File: src/rtl/pkt_frame_fsm_if.sv
// pkt_frame_fsm_if
//   Beat-qualifier bundle for one valid-qualified packet stream.
//   valid : beat qualifier, head/tail are ignored while low
//   head  : first beat of a packet
//   tail  : last beat of a packet
//   master drives the stream, slave (the framing FSM) observes it.
interface pkt_frame_fsm_if;
  logic valid;
  logic head;
  logic tail;

  modport master (output valid, output head, output tail);
  modport slave  (input  valid, input  head, input  tail);
endinterface

File: src/rtl/pkt_frame_fsm.sv
// pkt_frame_fsm
//   Packet-framing FSM that tracks head/data/tail beats on one valid-qualified
//   stream. It counts beats, enforces a maximum packet length, detects and
//   reports protocol errors, and counts completed packets (saturating).
//   msg_ip gates downstream capture; the err/stat outputs feed status regs.
//
// Optional feature: define FRAME_TIMEOUT_EN to abort a packet that stalls
// for TIMEOUT_CYC consecutive idle cycles inside HEAD/DATA.
//
// Ports
//   clock     in   rising-edge clock
//   reset     in   asynchronous, active-high reset
//   bus       in   stream beat bundle (valid/head/tail), slave modport
//   state_o   out  3      IDLE=000 HEAD=001 DATA=010 TAIL=011 ERR=100
//   msg_ip    out  1      packet in progress (HEAD, DATA or TAIL)
//   beat_cnt  out  LEN_W  beats accepted in current/last packet
//   pkt_done  out  1      pulse on the cycle the FSM enters TAIL
//   pkt_err   out  1      pulse on any protocol error
//   err_code  out  3      last error: 001 STRAY 010 RESTART 011 OVERLONG 100 TIMEOUT
//   pkt_count out  CNT_W  completed packets, saturating at all-ones
//
// States
//   state | meaning
//   IDLE  | no packet open, waiting for a head beat
//   HEAD  | head beat accepted, packet open
//   DATA  | at least one body beat accepted, packet open
//   TAIL  | tail beat accepted this cycle, packet complete
//   ERR   | one-cycle abort after overlong/timeout, inputs ignored
module pkt_frame_fsm #(
  parameter int unsigned MAX_LEN     = 16,
  parameter int unsigned LEN_W       = 5,
  parameter int unsigned CNT_W       = 16,
  parameter int unsigned TIMEOUT_CYC = 8
) (
  input  logic                 clock,
  input  logic                 reset,
  pkt_frame_fsm_if.slave       bus,
  output logic [2:0]           state_o,
  output logic                 msg_ip,
  output logic [LEN_W-1:0]     beat_cnt,
  output logic                 pkt_done,
  output logic                 pkt_err,
  output logic [2:0]           err_code,
  output logic [CNT_W-1:0]     pkt_count
);

  typedef enum logic [2:0] {
    ST_IDLE = 3'b000,
    ST_HEAD = 3'b001,
    ST_DATA = 3'b010,
    ST_TAIL = 3'b011,
    ST_ERR  = 3'b100
  } state_e;

  localparam logic [2:0] ERR_STRAY    = 3'b001;
  localparam logic [2:0] ERR_RESTART  = 3'b010;
  localparam logic [2:0] ERR_OVERLONG = 3'b011;
  localparam logic [2:0] ERR_TIMEOUT  = 3'b100;

  if (MAX_LEN < 2 || MAX_LEN > ((1 << LEN_W) - 1) || TIMEOUT_CYC < 1) begin : g_param_check
    $error("pkt_frame_fsm: MAX_LEN must be >=2 and fit LEN_W; TIMEOUT_CYC must be >=1");
  end

  logic valid_i;
  logic head_i;
  logic tail_i;

  assign valid_i = bus.valid;
  assign head_i  = bus.head;
  assign tail_i  = bus.tail;

  state_e             state_q, state_d;
  logic [LEN_W-1:0]   beat_cnt_q, beat_cnt_d;
  logic               msg_ip_q, msg_ip_d;
  logic               pkt_done_q, pkt_done_d;
  logic               pkt_err_q, pkt_err_d;
  logic [2:0]         err_code_q, err_code_d;
  logic [CNT_W-1:0]   pkt_count_q, pkt_count_d;

  logic               err_hit;
  logic [2:0]         err_kind;
  logic [LEN_W-1:0]   cnt_inc;

  assign cnt_inc = beat_cnt_q + LEN_W'(1);

`ifdef FRAME_TIMEOUT_EN
  // Idle-gap timer: down-counter reloaded to TIMEOUT_CYC whenever a beat
  // arrives or the packet is not open; terminal count 1 on an idle cycle
  // means this is the TIMEOUT_CYC-th consecutive idle cycle.
  localparam int unsigned GAP_W = $clog2(TIMEOUT_CYC + 1);
  logic [GAP_W-1:0] gap_q, gap_d;
`endif

  // State and registered outputs
  always_ff @(posedge clock or posedge reset) begin
    if (reset) begin
      state_q     <= ST_IDLE;
      beat_cnt_q  <= '0;
      msg_ip_q    <= 1'b0;
      pkt_done_q  <= 1'b0;
      pkt_err_q   <= 1'b0;
      err_code_q  <= 3'b000;
      pkt_count_q <= '0;
`ifdef FRAME_TIMEOUT_EN
      gap_q       <= GAP_W'(TIMEOUT_CYC);
`endif
    end else begin
      state_q     <= state_d;
      beat_cnt_q  <= beat_cnt_d;
      msg_ip_q    <= msg_ip_d;
      pkt_done_q  <= pkt_done_d;
      pkt_err_q   <= pkt_err_d;
      err_code_q  <= err_code_d;
      pkt_count_q <= pkt_count_d;
`ifdef FRAME_TIMEOUT_EN
      gap_q       <= gap_d;
`endif
    end
  end

  // Next-state and error detection
  always_comb begin
    state_d  = state_q;
    err_hit  = 1'b0;
    err_kind = ERR_STRAY;
`ifdef FRAME_TIMEOUT_EN
    gap_d    = GAP_W'(TIMEOUT_CYC);
`endif
    case (state_q)
      ST_IDLE, ST_TAIL: begin
        state_d = ST_IDLE;
        if (valid_i) begin
          if (head_i) begin
            state_d = tail_i ? ST_TAIL : ST_HEAD;
          end else begin
            err_hit  = 1'b1;
            err_kind = ERR_STRAY;
          end
        end
      end
      ST_HEAD, ST_DATA: begin
        if (!valid_i) begin
`ifdef FRAME_TIMEOUT_EN
          if (gap_q == GAP_W'(1)) begin
            state_d  = ST_ERR;
            err_hit  = 1'b1;
            err_kind = ERR_TIMEOUT;
          end else begin
            gap_d = gap_q - GAP_W'(1);
          end
`endif
        end else if (head_i) begin
          // Restart wins over tail and overlong; the new packet just opens.
          state_d  = ST_HEAD;
          err_hit  = 1'b1;
          err_kind = ERR_RESTART;
        end else if (tail_i) begin
          // Tail on beat MAX_LEN is legal, so it is checked before overlong.
          state_d = ST_TAIL;
        end else if (cnt_inc == LEN_W'(MAX_LEN)) begin
          state_d  = ST_ERR;
          err_hit  = 1'b1;
          err_kind = ERR_OVERLONG;
        end else begin
          state_d = ST_DATA;
        end
      end
      ST_ERR: begin
        state_d = ST_IDLE;
      end
      default: begin
        state_d = ST_IDLE;
      end
    endcase
  end

  // Output next values
  always_comb begin
    beat_cnt_d = beat_cnt_q;
    case (state_q)
      ST_IDLE, ST_TAIL: begin
        if (valid_i && head_i) beat_cnt_d = LEN_W'(1);
      end
      ST_HEAD, ST_DATA: begin
        if (valid_i) beat_cnt_d = head_i ? LEN_W'(1) : cnt_inc;
      end
      default: begin
        beat_cnt_d = '0;
      end
    endcase

    msg_ip_d   = (state_d == ST_HEAD) || (state_d == ST_DATA) || (state_d == ST_TAIL);
    // TAIL never holds for two cycles without a new packet, so every cycle
    // whose next state is TAIL is a fresh completion.
    pkt_done_d = (state_d == ST_TAIL);

    pkt_count_d = pkt_count_q;
    if (pkt_done_d && (pkt_count_q != {CNT_W{1'b1}})) begin
      pkt_count_d = pkt_count_q + CNT_W'(1);
    end

    pkt_err_d  = err_hit;
    err_code_d = err_hit ? err_kind : err_code_q;
  end

  assign state_o   = state_q;
  assign msg_ip    = msg_ip_q;
  assign beat_cnt  = beat_cnt_q;
  assign pkt_done  = pkt_done_q;
  assign pkt_err   = pkt_err_q;
  assign err_code  = err_code_q;
  assign pkt_count = pkt_count_q;

endmodule

File: src/flat_wrapper.sv
// flat-port wrapper written by rule: the top's interface ports become plain ports
module pkt_frame_fsm_flat 
#(
  parameter int unsigned MAX_LEN     = 16,
  parameter int unsigned LEN_W       = 5,
  parameter int unsigned CNT_W       = 16,
  parameter int unsigned TIMEOUT_CYC = 8
)
  (clock, reset, state_o, msg_ip, beat_cnt, pkt_done, pkt_err, err_code, pkt_count, bus_valid, bus_head, bus_tail);
  pkt_frame_fsm_if bus_i ();
  input  logic clock;
  input  logic reset;
  output logic [2:0] state_o;
  output logic msg_ip;
  output logic [LEN_W-1:0] beat_cnt;
  output logic pkt_done;
  output logic pkt_err;
  output logic [2:0] err_code;
  output logic [CNT_W-1:0] pkt_count;
  input wire logic [$bits(bus_i.valid)-1:0] bus_valid;
  input wire logic [$bits(bus_i.head)-1:0] bus_head;
  input wire logic [$bits(bus_i.tail)-1:0] bus_tail;
  assign bus_i.valid = bus_valid;
  assign bus_i.head = bus_head;
  assign bus_i.tail = bus_tail;
  pkt_frame_fsm #(.MAX_LEN(MAX_LEN), .LEN_W(LEN_W), .CNT_W(CNT_W), .TIMEOUT_CYC(TIMEOUT_CYC)) u_core (.clock(clock), .reset(reset), .bus(bus_i), .state_o(state_o), .msg_ip(msg_ip), .beat_cnt(beat_cnt), .pkt_done(pkt_done), .pkt_err(pkt_err), .err_code(err_code), .pkt_count(pkt_count));
endmodule
File: config.mk
export PLATFORM = ihp-sg13g2
export DESIGN_NAME = pkt_frame_fsm_flat
export DESIGN_NICKNAME = d
export VERILOG_FILES = /design/src/rtl/pkt_frame_fsm_if.sv /design/src/rtl/pkt_frame_fsm.sv /design/src/flat_wrapper.sv
export SDC_FILE = /design/constraint.sdc
export NUM_CORES = 1
export LEC_CHECK = 0
export ABC_AREA = 0
export BUFFER_PORTS_ARGS = -buffer_cell sg13g2_buf_1
export CORE_ASPECT_RATIO = 1.2
export CORE_MARGIN = 20
export CORE_UTILIZATION = 48
export DETAILED_ROUTE_END_ITERATION = 8
export PLACE_DENSITY = 0.72
export SLEW_MARGIN = 20
export SYNTH_ARGS = -nofsm -noshare
export SYNTH_HDL_FRONTEND = slang
export SYNTH_SLANG_ARGS = --single-unit
File: constraint.sdc
create_clock -name clock -period 1.3 [get_ports clock]
set_input_delay 0.195 -clock clock [delete_from_list [all_inputs] [get_ports clock]]
set_output_delay 0.195 -clock clock [all_outputs]
set_load 0.05 [all_outputs]
File: ihp-sg13g2_excerpts/config.mk
# From ihp-sg13g2/config.mk (excerpt)
# The design's config.mk overrides what is set with ?=.
export DONT_USE_CELLS += \
sg13g2_lgcp_1 \
sg13g2_sighold \
sg13g2_slgcp_1 \
sg13g2_dfrbp_2
export MIN_ROUTING_LAYER    ?= Metal2
export MAX_ROUTING_LAYER    ?= Metal5
File: ihp-sg13g2_excerpts/tech.lef
# From ihp-sg13g2/lef/sg13g2_tech.lef (excerpt)
LAYER Metal1
  TYPE ROUTING ;
  DIRECTION HORIZONTAL ;
  PITCH 0.42 ;
  WIDTH 0.16 ;
END Metal1
LAYER Metal2
  TYPE ROUTING ;
  DIRECTION VERTICAL ;
  PITCH 0.48 ;
  WIDTH 0.20 ;
END Metal2
LAYER Metal3
  TYPE ROUTING ;
  DIRECTION HORIZONTAL ;
  PITCH 0.42 ;
  WIDTH 0.20 ;
END Metal3
LAYER Metal4
  TYPE ROUTING ;
  DIRECTION VERTICAL ;
  PITCH 0.48 ;
  WIDTH 0.20 ;
END Metal4
LAYER Metal5
  TYPE ROUTING ;
  DIRECTION HORIZONTAL ;
  PITCH 0.42 ;
  WIDTH 0.20 ;
END Metal5
# From ihp-sg13g2/lef/sg13g2_stdcell.lef (excerpt)
SITE CoreSite
  CLASS CORE ;
  SIZE 0.48 BY 3.78 ;
END CoreSite
File: ihp-sg13g2_excerpts/setRC.tcl
# From ihp-sg13g2/setRC.tcl (excerpt)
# kohm/um and pF/um, for estimates until the routed wires are extracted.
set_layer_rc -layer Metal2 -resistance 2.53519E-03 -capacitance 1.69121E-04
set_layer_rc -layer Metal3 -resistance 1.54329E-03 -capacitance 1.82832E-04
set_layer_rc -layer Metal4 -resistance 6.31424E-04 -capacitance 1.66454E-04
set_layer_rc -layer Metal5 -resistance 6.84051E-04 -capacitance 8.57431E-05
set_wire_rc -signal -resistance 2.07259E-03 -capacitance 1.73072E-04
set_wire_rc -clock -resistance 2.48603E-03 -capacitance 1.44812E-04
File: ihp-sg13g2_excerpts/cells.lib
/* Parts of the Liberty data used for synthesis and timing (excerpt, values as in the source).
   Cells: for some kinds of gate, the type with the most instances after synthesis of run 1. Some
   cells of the worst setup path after layout of run 1 are included. Some of that path's arcs have
   their delay table, in full. Everything else is left out. */
/* ihp-sg13g2/lib/sg13g2_stdcell_typ_1p20V_25C.lib */
library (sg13g2_stdcell_typ_1p20V_25C) {
  delay_model : table_lookup;
  capacitive_load_unit (1,pf);
  leakage_power_unit : "1pW";
  time_unit : "1ns";
  voltage_unit : "1V";
  nom_temperature : 25;
  nom_voltage : 1.2;
  operating_conditions (sg13g2_stdcell_typ_1p20V_25C) {
    process : 1;
    temperature : 25;
    voltage : 1.2;
  }
  lu_table_template (TIMING_DELAY_7x7ds1) {
    variable_1 : input_net_transition;
    variable_2 : total_output_net_capacitance;
  }
  cell (sg13g2_buf_2) {
    area : 9.072;
    pin (X) {
      direction : "output";
      function : "A";
      max_capacitance : 0.6;
      timing () {
        related_pin : "A";
        timing_sense : positive_unate;
        timing_type : combinational;
        cell_rise (TIMING_DELAY_7x7ds1) {
          index_1 ("0.0186, 0.0966, 0.174, 0.3294, 0.6408, 1.263, 2.5074");
          index_2 ("0.001, 0.0468, 0.078, 0.1296, 0.216, 0.36, 0.6");
          values ( \
            "0.0560683, 0.126202, 0.169967, 0.241918, 0.362315, 0.562233, 0.895548", \
            "0.0935084, 0.164723, 0.20844, 0.280341, 0.400506, 0.601202, 0.934418", \
            "0.117733, 0.190429, 0.234213, 0.306203, 0.42641, 0.626761, 0.960431", \
            "0.152792, 0.229717, 0.272788, 0.344359, 0.46425, 0.664215, 0.997503", \
            "0.200937, 0.287749, 0.330368, 0.401223, 0.520785, 0.719891, 1.05289", \
            "0.26609, 0.368462, 0.411913, 0.48229, 0.601108, 0.800279, 1.13212", \
            "0.354724, 0.48041, 0.528316, 0.600564, 0.719995, 0.917843, 1.24889" \
          );
        }
      }
    }
    pin (A) {
      direction : "input";
      capacitance : 0.00261926;
    }
  }
  cell (sg13g2_dfrbpq_1) {
    area : 48.9888;
    cell_leakage_power : 510.516;
    pin (Q) {
      direction : "output";
      function : "IQ";
      max_capacitance : 0.3;
    }
    pin (CLK) {
      direction : "input";
      capacitance : 0.00276968;
    }
    pin (D) {
      direction : "input";
      capacitance : 0.00141962;
    }
    pin (RESET_B) {
      direction : "input";
      capacitance : 0.00508666;
    }
    ff (IQ,IQN) {
      clear : "RESET_B'";
      clocked_on : "CLK";
      next_state : "D";
    }
  }
  cell (sg13g2_nand4_1) {
    area : 10.8864;
    cell_leakage_power : 91.5718;
    pin (Y) {
      direction : "output";
      function : "!(A*B*C*D)";
      max_capacitance : 0.3;
    }
    pin (A) {
      direction : "input";
      capacitance : 0.00287103;
    }
    pin (B) {
      direction : "input";
      capacitance : 0.00301034;
    }
    pin (C) {
      direction : "input";
      capacitance : 0.00302907;
    }
    pin (D) {
      direction : "input";
      capacitance : 0.00299934;
    }
  }
  cell (sg13g2_nor2b_1) {
    area : 9.072;
    pin (Y) {
      direction : "output";
      function : "!(A+!B_N)";
      max_capacitance : 0.3;
      timing () {
        related_pin : "B_N";
        timing_sense : positive_unate;
        timing_type : combinational;
        cell_rise (TIMING_DELAY_7x7ds1) {
          index_1 ("0.0186, 0.0966, 0.174, 0.3294, 0.6408, 1.263, 2.5074");
          index_2 ("0.001, 0.0234, 0.039, 0.0648, 0.108, 0.18, 0.3");
          values ( \
            "0.0718906, 0.203199, 0.292994, 0.441362, 0.689935, 1.10338, 1.79305", \
            "0.105429, 0.236985, 0.327056, 0.475574, 0.724119, 1.13847, 1.82787", \
            "0.126989, 0.258726, 0.348764, 0.49739, 0.746092, 1.15988, 1.85035", \
            "0.15766, 0.290193, 0.380441, 0.529099, 0.777586, 1.19165, 1.88131", \
            "0.199678, 0.335331, 0.425212, 0.574097, 0.822785, 1.23694, 1.92687", \
            "0.257633, 0.399417, 0.489182, 0.638048, 0.887326, 1.3009, 1.99071", \
            "0.33249, 0.488753, 0.578974, 0.728364, 0.977157, 1.39116, 2.08124" \
          );
        }
      }
    }
    pin (A) {
      direction : "input";
      capacitance : 0.00292348;
    }
    pin (B_N) {
      direction : "input";
      capacitance : 0.00226593;
    }
  }
  cell (sg13g2_xnor2_1) {
    area : 14.5152;
    cell_leakage_power : 194.767;
    pin (Y) {
      direction : "output";
      function : "!(A^B)";
      max_capacitance : 0.3;
    }
    pin (A) {
      direction : "input";
      capacitance : 0.00562179;
    }
    pin (B) {
      direction : "input";
      capacitance : 0.00508831;
    }
  }
}
The excerpt's cells in the synthesized netlist of run 1

Instances and area:

| cell type        | number | area of all instances (um^2) |
|---|---|---|
| dfrbpq_1         | 29     | 1,420.7 |
| nand4_1          | 17     | 185.1 |
| xnor2_1          | 12     | 174.2 |
| nor2b_1          | 3      | 27.2 |
| other types (23) | 99     | 961.5 |
| all cells        | 160    | 2,768.6 |

Cell delays on the worst setup path of the routed design of run 1

With extracted wires. A load is pins plus wire; the timer also models wire resistance, so a delay can differ from the table's value at that load.

Path type: reg-to-reg
Clock arrival at the launching flip-flop: 0.2126 ns

Arc by arc:

| cell type | pins     | transitions  | input wire delay (ns) | input slew (ns) | fanout | load (pF) | arc delay (ns) |
|---|---|---|---|---|---|---|---|
| dfrbpq_2  | CLK to Q | rise to rise | 0.0000                | 0.0348          | 4      | 0.0193    | 0.2039 |
| buf_1     | A to X   | rise to rise | 0.0002                | 0.0516          | 2      | 0.0091    | 0.0876 |
| buf_1     | A to X   | rise to rise | 0.0001                | 0.0465          | 1      | 0.0058    | 0.0757 |
| nor2b_1   | B_N to Y | rise to rise | 0.0001                | 0.0336          | 1      | 0.0058    | 0.1065 |
| a22oi_1   | B2 to Y  | rise to fall | 0.0001                | 0.0679          | 2      | 0.0080    | 0.0834 |
| o21ai_1   | A2 to Y  | fall to rise | 0.0001                | 0.0773          | 1      | 0.0058    | 0.1152 |
| buf_4     | A to X   | rise to rise | 0.0000                | 0.0973          | 4      | 0.0209    | 0.1292 |
| buf_2     | A to X   | rise to rise | 0.0001                | 0.0397          | 5      | 0.0224    | 0.0988 |
| nand4_1   | B to Y   | rise to fall | 0.0005                | 0.0557          | 1      | 0.0069    | 0.1308 |
| mux2_1    | S to X   | fall to rise | 0.0001                | 0.1157          | 1      | 0.0032    | 0.1608 |

Arrival time: 1.4059 ns
Required time: 1.3963 ns
Path slack: -0.0096 ns

==> results.txt, run 1 <==
Status: finished with violations
Failing checks: setup timing
Compound-Gate Fraction of Synth Area: 6.61%
Min Tclk post-route: 1310 ps
Pleak: 148 nW
Register area: 1420 sq um
Main combinational cell family by area after synthesis: simple AND/OR/NAND/NOR gates
Worst Setup End Kind: register
Slowest CP cell: dfrbpq_2
Clk buf depth: 2
Total core area: 5490 sq um
Nets: 234
Gr ovfl total: 0
Post-route ant nets: 0
TritonCTS clock tree: built
Post-Route WL: 5240 um
Ant. Diodes: 0
Most common cell after layout, fill and taps aside: buf_1
Clock Latency Late Sink: 220 ps
Setup TNS: -18.4 ps
Total track usage: 5.50%
FF+latch count, synth: 29
H-tree levels: 3
Initial Util: 50.5%
Most frequent cells in the layout: 61 x buf_1, 27 x dfrbpq_1, 17 x nand4_1
Post-DP HPWL: 4010 um
Pre-CTS WS: 13.5 ps
Cells after synthesis: 160
Mux contribution to synthesized area: 2.62%
Final worst slack: -9.64 ps
Die Area: 13500 sq um
Max VDD drop: 6.14 mV
Yosys warns: 1
Die Y: 123 um
Fin. Hold Viols: 0
Avg Inst Size Synth: 17.3 sq um
Tap cells: 0
Hold buffers post-CTS: 0
Layout Area Growth over Synthesis: 19.4%
Site Rows: 21
Register area share after synthesis: 51.3%
Root Buffer: buf_4
Via count: 1395
CP required: 1400 ps
Distinct cells, synth: 27
Worst Hold Margin: 287 ps
FMAX: 764 MHz
Number of I/O port buffers: 33
PwrDens: 949 nW/um^2
Clk sinks: 29
Skew final: 5.11 ps
Multi-input logic area: 1160 sq um
Arr. time, crit path: 1410 ps
Max incr delay on CP: 200 ps
Max-slew headroom: 83.3%
First-pass detailed-route iteration total: 4
Pin count of the biggest net entering global routing: 9
Filler cells: 307
Final Max Slew Viols: 0
CTS buffer count: 9
Reg clk slew, reported paths: 30 ps
Drt first-iter violations: 133
Crit share post-route: 101%
DR WL Metal4: 168 um
Layout cell share with drive strength beyond 1: 7.83%
Mapped Nets: 165
Final count of negative-setup-slack endpoints: 2
RD Place Congestion: 0.520
Critical-path cell list: buf_1, buf_1, nor2b_1, a22oi_1, o21ai_1, buf_4, buf_2, nand4_1, mux2_1
Max-cap violations: 0
Startpoint Class: register
First-pass GRT wire length: 8220 um
Metal2 WL: 2820 um
CP Class: reg -> reg
Avg WL per Cell: 22.8 um
Hold Crit Class: in -> reg
Synth Cell Area: 2770 sq um
Top Ports: 35
Post-DR vias/cell: 6.07
XOR/XNOR share of the synthesized area: 6.82%
Worst path most repeated cell: buf_1
DRC errors left: 0
Vias in the first global route: 1319
Worst Path Max Fanout: 5
Simple-gate share of the synthesized area: 26.0%
Antenna violations before repair: 0
Worst slew pin tran: 419 ps
DR WL Metal3: 2250 um
Max-fanout violation count: 0
Die width: 109 um
[synth_stat cells]
| cell type | count | share of area (%) |
|---|---|---|
| nor3_1 | 4 | 1.3 |
| nor4_1 | 3 | 1.2 |
| nor4_2 | 1 | 0.79 |
| dfrbpq_1 | 29 | 51 |
| nor2b_1 | 3 | 0.98 |
| nand3_1 | 7 | 2.3 |
| nand2_1 | 13 | 3.4 |
| mux2_1 | 4 | 2.6 |
| a21oi_1 | 5 | 1.6 |
| buf_4 | 4 | 2.1 |
| nand2b_1 | 3 | 0.98 |
| and4_1 | 2 | 1.0 |
| or2_1 | 4 | 1.3 |
| buf_1 | 1 | 0.26 |
| and2_1 | 10 | 3.3 |
| tielo | 1 | 0.26 |
| and3_1 | 1 | 0.46 |
| a21o_1 | 1 | 0.46 |
| o21ai_1 | 9 | 2.9 |
| nand4_1 | 17 | 6.7 |
| inv_1 | 12 | 2.4 |
| a22oi_1 | 4 | 1.6 |
| nor2b_2 | 2 | 0.92 |
| nor2_1 | 5 | 1.3 |
| xor2_1 | 1 | 0.52 |
| xnor2_1 | 12 | 6.3 |
| buf_8 | 2 | 1.7 |
[path summary, 6_finish.rpt]
check	start	end	slack, ps	cells after the start
worst min register to register	u_core.pkt_count[9]$_DFFE_PP0P_	u_core.pkt_count[9]$_DFFE_PP0P_	290	1
worst max-delay path	u_core.state_o[1]$_DFF_PP0_	u_core.pkt_count[12]$_DFFE_PP0P_	-10	9
min in group asynchronous	reset	u_core.pkt_count[1]$_DFFE_PP0P_	320	2
max in group asynchronous	reset	u_core.pkt_count[12]$_DFFE_PP0P_	680	3
worst min-delay path	bus_head	u_core.err_code[1]$_DFFE_PP0P_	290	3
worst max register to register	u_core.state_o[1]$_DFF_PP0_	u_core.pkt_count[12]$_DFFE_PP0P_	-10	9
[sequential cells by signal, summed over array words and instances, names as in the netlist]
register,count
u_core.pkt_done,1
u_core.beat_cnt,5
u_core.pkt_err,1
u_core.state_o,3
u_core.err_code,2
u_core.msg_ip,1
u_core.pkt_count,16
[critical path, delay by kind of cell, from the launching register on]
kind | cells | cell delay (ps)
buf+inv | 4 | 400
simple gates | 2 | 240
flops | 1 | 200
compound gates | 2 | 200
mux | 1 | 160
[kinds of logic after synthesis]
family                    Yosys count
AOI/OAI and AO/OA                  19
xor gates and xnor gates           13
buffers and inverters              19
DFF                                29
muxes                               4
other                               1
and+or+nand+nor                    75
[final cells by class]
cell class,instances,share of cell area (%)
Tie cell,1,0.220
Sequential cell,29,43.1
Timing Repair Buffer,65,15.1
Multi-Input combinational cell,111,35.2
Clock buffer,9,3.95
Clock inverter,3,0.494
Inverter,12,1.98
[through the flow]
| stage | util [%] | power (mW) | instances | instance area (sq um) |
|---|---|---|---|---|
| finish | 60.3 | 3.14 | 230 | 3310 |
| detailed placement | 56.2 | 2.58 | 210 | 3080 |
| global route | 60.3 | 3.28 | 230 | 3310 |
| floorplan | - | 2.36 | 160 | 2770 |
| global placement | 56.2 | 2.55 | 210 | 3080 |
| CTS | 58.9 | 3.06 | 222 | 3230 |
[per-layer routing]
layer | share of wire (%) | GRT usage [%] | vias to the layer above
Metal5 | 0 | 0 | -
Metal4 | 3.2 | 0 | 0
Metal3 | 43 | 8.53 | 49
Metal2 | 54 | 14.2 | 626
Metal1 | - | - | 720
[what timing repair did]
item,4_1_cts,5_1_grt
resized for setup,0,4
setup endpoints to repair,0,10
setup buffers,0,8
[report_power, final]
| part | internal [mW] | switching [mW] |
|---|---|---|
| clock network | 0.259 | 0.210 |
| logic | 0.354 | 0.726 |
| registers | 1.48 | 0.108 |
(Power assumes the default switching activity.)
==> run 2, diff against run 1 <==
CORE_UTILIZATION = 31   (was 48)
PLACE_DENSITY = 0.5   (was 0.72)
==> results.txt, run 2 (synthesis results as in run 1) <==
Total power: 3.19 mW (+1.5%)
Root Buffer: buf_4
Startpoint Class: register
Initial Util: 32.8% (-18 points)
Total core area: 8440 sq um (+54%)
Critical-path cell list: buf_2, nor2b_1, or2_1, and4_2, buf_1, nand4_1, xnor2_1
Max-slew headroom: 84.1% (+0.79 points)
Post-route ant nets: 0 (unchanged)
Hold Crit Class: in -> reg
Post-DP HPWL: 4220 um (+5.4%)
Site Rows: 26 (+24%)
First-pass detailed-route iteration total: 4 (unchanged)
Crit share post-route: 97.8% (-3.0 points)
Post-Route WL: 5450 um (+4.1%)
Slowest CP cell: and4_2
Max incr delay on CP: 240 ps (+40 ps)
Final count of negative-setup-slack endpoints: 0 (-2)
Hold buffers post-CTS: 0 (unchanged)
Clock Latency Late Sink: 220 ps (about the same)
Tap cells: 0 (unchanged)
TritonCTS clock tree: built
Total track usage: 4.39% (-1.1 points)
Fin. Hold Viols: 0 (unchanged)
PwrDens: 955 nW/um^2 (+0.58%)
Vias in the first global route: 1290 (-2.2%)
Gr ovfl total: 0 (unchanged)
Worst Setup End Kind: register
Arr. time, crit path: 1370 ps (-40 ps)
CP required: 1400 ps (about the same)
Top Ports: 35 (unchanged)
RSZ-0062 raised after global routing: true
DRC errors left: 0 (unchanged)
Layout Area Growth over Synthesis: 20.5%
Skew final: 6.27 ps (+1.16 ps)
Antenna violations before repair: 0 (unchanged)
Flip-flop count of the largest register after layout: 16 (unchanged)
Pin count of the biggest net entering global routing: 9 (unchanged)
Ant. Diodes: 0 (unchanged)
Avg WL per Cell: 24.0 um (+5.5%)
Clk sinks: 29 (unchanged)
Reg clk slew, reported paths: 40 ps (about the same)
Via count: 1327 (-4.9%)
CP top delay family: simple AND/OR/NAND/NOR gates
H-tree levels: 3 (unchanged)
Post-DR vias/cell: 5.85 (-3.6%)
Worst Hold Margin: 222 ps (-64.3 ps)
Pre-CTS WS: -27.9 ps (-41.4 ps)
Final Max Slew Viols: 0 (unchanged)
Clk buf depth: 2 (unchanged)
Die Area: 18100 sq um (+35%)
Number of I/O port buffers: 33 (unchanged)
RD Place Congestion: 0.502 (-3.4%)
Finished Core Util: 39.5% (-21 points)
CTS buffer count: 9 (unchanged)
Max VDD drop: 4.20 mV (-32%)
Worst slew pin tran: 399 ps (-19.7 ps)
Final worst slack: 28.9 ps (+38.5 ps)
Min Tclk post-route: 1270 ps (-38.5 ps)
Worst Path Max Fanout: 7 (+2)
FMAX: 787 MHz (+3.0%)
Max-fanout violation count: 0 (unchanged)
Pleak: 332 nW (+120%)
Most common cell after layout, fill and taps aside: buf_1
Die Y: 144 um (+17%)
Bufs and invs on worst path: 2 (-2)
Die width: 126 um (+15%)
Most frequent cells in the layout: 51 x buf_1, 27 x dfrbpq_1, 17 x nand4_1
Status: finished, final reports clean
CP Class: reg -> reg
First-pass GRT wire length: 8400 um (+2.2%)
Layout cell share with drive strength beyond 1: 11.5% (+3.6 points)
Drt first-iter violations: 107 (-20%)
Nets: 231 (-1.3%)
Max-cap violations: 0 (unchanged)
run 2: layout make-up:
class | count | area [sq um]
multi-input cells | 111 | 1160
flip-flops and latches | 29 | 1420
fillers | 548 | 5110
inverters | 12 | 65.3
repair buffers | 62 | 528
clock buffers | 9 | 131
tie cells | 1 | 7.26
clock inverters | 3 | 16.3
run 2: per-layer routing:
| metal | global-route usage (%) | routed length (um) | part of all wire, % | vias to the layer above |
|---|---|---|---|---|
| Metal4 | 0 | 126 | 2.3 | 0 |
| Metal2 | 11.9 | 2960 | 54 | 583 |
| Metal5 | 0 | 0 | 0 | - |
| Metal3 | 6.45 | 2360 | 43 | 35 |
| Metal1 | - | - | - | 709 |
run 2: worst paths after layout:
kind	startpoint	end	slack, ps	cells past startpoint
worst max-delay path	u_core.state_o[1]$_DFF_PP0_	u_core.pkt_count[1]$_DFFE_PP0P_	30	7
worst max register to register	u_core.state_o[1]$_DFF_PP0_	u_core.pkt_count[1]$_DFFE_PP0P_	30	7
min in group asynchronous	reset	u_core.pkt_count[10]$_DFFE_PP0P_	340	2
worst min-delay path	bus_valid	u_core.beat_cnt[0]$_DFFE_PP0P_	220	3
max in group asynchronous	reset	u_core.pkt_count[1]$_DFFE_PP0P_	670	3
worst min register to register	u_core.pkt_count[9]$_DFFE_PP0P_	u_core.pkt_count[9]$_DFFE_PP0P_	300	1
run 2: repair_timing:
action                     in CTS  in global routing
setup endpoints to repair       0                  9
setup buffers                   0                  8
resized for setup               0                  6
run 2: per-stage QoR:
| step | cells | TNS, ps | cell area (sq um) |
|---|---|---|---|
| 5_1_grt | 227 | -269 | 3340 |
| 3_5_place_dp | 207 | -29.7 | 3080 |
| 2_1_floorplan | 160 | 0 | 2770 |
| 4_1_cts | 219 | 0 | 3230 |
| 3_3_place_gp | 207 | 0 | 3080 |
| 6_report | 227 | 0 | 3340 |
run 2: worst register-to-register path: stages, from the launching register on:
cell,delay [ps]
dfrbpq_2,190
buf_2,80
nor2b_1,80
or2_1,90
and4_2,240
buf_1,150
nand4_1,180
xnor2_1,130
run 2: where the power goes:
group,switching (mW),internal (mW)
logic,0.735,0.404
registers,0.0876,1.48
clock network,0.219,0.259
==> run 3, diff against run 2 <==
CORE_MARGIN = 25   (was 20)
CORE_UTILIZATION = 35   (was 31)
PLACE_DENSITY = 0.56   (was 0.5)
SLEW_MARGIN = not set   (was 20)
==> results.txt, run 3 (synthesis results as in run 1) <==
PwrDens: 951 nW/um^2 (-0.37%)
Setup TNS: 0 ps (unchanged)
Pre-CTS WS: 21.8 ps (+49.6 ps)
Total core area: 7620 sq um (-9.8%)
Max VDD drop: 8.37 mV (+99%)
Tap cells: 0 (unchanged)
RR Startpoint: u_core.state_o[1]$_DFF_PP0_
Antenna violations before repair: 0 (unchanged)
CTS buffer count: 9 (unchanged)
Worst slew pin tran: 356 ps (-43.5 ps)
Status: finished, final reports clean
Min Tclk post-route: 1220 ps (-50.1 ps)
Max incr delay on CP: 210 ps (-30 ps)
Post-DR vias/cell: 5.75 (-1.7%)
Clk sinks: 29 (unchanged)
RD Place Congestion: 0.506 (+0.90%)
Top Ports: 35 (unchanged)
Max-slew headroom: 85.8% (+1.7 points)
Cell count after placement: 210 (+1.4%)
Total track usage: 4.13% (-0.27 points)
Crit share post-route: 93.9% (-3.9 points)
Final count of negative-setup-slack endpoints: 0 (unchanged)
Post-Route WL: 5540 um (+1.7%)
Nets: 231 (unchanged)
Layout cell share with drive strength beyond 1: 8.23% (-3.2 points)
CP required: 1410 ps (about the same)
DRC errors left: 0 (unchanged)
Hold Crit Class: in -> async
Flip-flop count of the largest register after layout: 16 (unchanged)
Die Area: 19300 sq um (+6.7%)
H-tree levels: 3 (unchanged)
Final worst slack: 78.9 ps (+50.1 ps)
Bufs and invs on worst path: 2 (unchanged)
Finished Core Util: 43.5% (+4.0 points)
Gr ovfl total: 0 (unchanged)
CP top delay family: simple AND/OR/NAND/NOR gates
Pin count of the biggest net entering global routing: 9 (unchanged)
FMAX: 819 MHz (+4.1%)
Ant. Diodes: 0 (unchanged)
Drt first-iter violations: 86 (-20%)
Initial Util: 36.3% (+3.5 points)
Die Y: 147 um (+2.7%)
Slowest CP cell: dfrbpq_2
Hold buffers post-CTS: 0 (unchanged)
Most common cell after layout, fill and taps aside: buf_1
Worst-case reg-to-reg path depth: 7 (unchanged)
Final Max Slew Viols: 0 (unchanged)
Startpoint Class: register
Post-route ant nets: 0 (unchanged)
Max-fanout violation count: 0 (unchanged)
Via count: 1328 (+0.075%)
Site Rows: 25 (-3.8%)
CP Class: reg -> reg
Number of I/O port buffers: 33 (unchanged)
Vias in the first global route: 1309 (+1.5%)
Die width: 131 um (+3.9%)
Worst Path Max Fanout: 5 (-2)
Avg WL per Cell: 24.0 um (-0.11%)
Reg clk slew, reported paths: 40 ps (about the same)
Worst Setup End Kind: register
Total power: 3.15 mW (-1.0%)
Most frequent cells in the layout: 62 x buf_1, 27 x dfrbpq_1, 17 x nand4_1
Post-DP HPWL: 4380 um (+3.6%)
Fin cells: 231 (+1.8%)
First-pass detailed-route iteration total: 4 (unchanged)
Skew final: 5.10 ps (-1.17 ps)
Critical-path cell list: xnor2_1, nand4_1, o21ai_1, buf_4, buf_2, nand4_1, mux2_1
Worst setup startpoint: u_core.state_o[1]$_DFF_PP0_
Max-cap violations: 0 (unchanged)
First-pass GRT wire length: 8680 um (+3.4%)
Worst path most repeated cell: nand4_1
Layout Area Growth over Synthesis: 19.7%
Fin. Hold Viols: 0 (unchanged)
Clock Latency Late Sink: 220 ps (about the same)
Pleak: 280 nW (-16%)
Arr. time, crit path: 1330 ps (-40 ps)
Critical path depth: 7 (unchanged)
Clk buf depth: 2 (unchanged)
TritonCTS clock tree: built
Root Buffer: buf_4
run 3: worst paths after layout:
kind                                                     to  slack [ps]
setup / recovery           u_core.pkt_count[12]$_DFFE_PP0P_          80
hold / removal              u_core.pkt_count[9]$_DFFE_PP0P_         230
setup reg to reg           u_core.pkt_count[12]$_DFFE_PP0P_          80
hold reg to reg              u_core.err_code[1]$_DFFE_PP0P_         300
max in group asynchronous    u_core.err_code[1]$_DFFE_PP0P_         750
min in group clock           u_core.err_code[1]$_DFFE_PP0P_         250
run 3: what timing repair did:
item	in CTS	in global routing
gates resized for setup	0	1
endpoints found under the hold margin	0	0
endpoints found under the setup margin	0	6
setup buffers	0	5
run 3: through the flow:
stage	instance area (sq um)	hold WS (ps)
after detailed placement	3090	287
after global placement	3090	279
after global routing	3310	236
after CTS	3270	235
after floorplan	2770	326
final	3310	234
run 3: where the power goes:
group	switching, mW	internal (mW)	total [mW]
Sequential	0.101	1.48	1.58
Clock	0.230	0.294	0.524
Combinational	0.714	0.333	1.05
run 3: final cells by class:
type / count / area, sq um
inverters: 12 / 65.3
clock inverters: 3 / 16.3
clock buffers: 13 / 160
fillers: 481 / 4310
tie cells: 1 / 7.26
multi-input cells: 111 / 1170
repair buffers: 62 / 468
flip-flops and latches: 29 / 1420
run 3: per-layer routing:
metal,track usage (%),wire length [um],vias up
Metal5,0,2,-
Metal4,0,135,2
Metal3,5.82,2180,25
Metal2,11.4,3230,586
Metal1,-,-,715
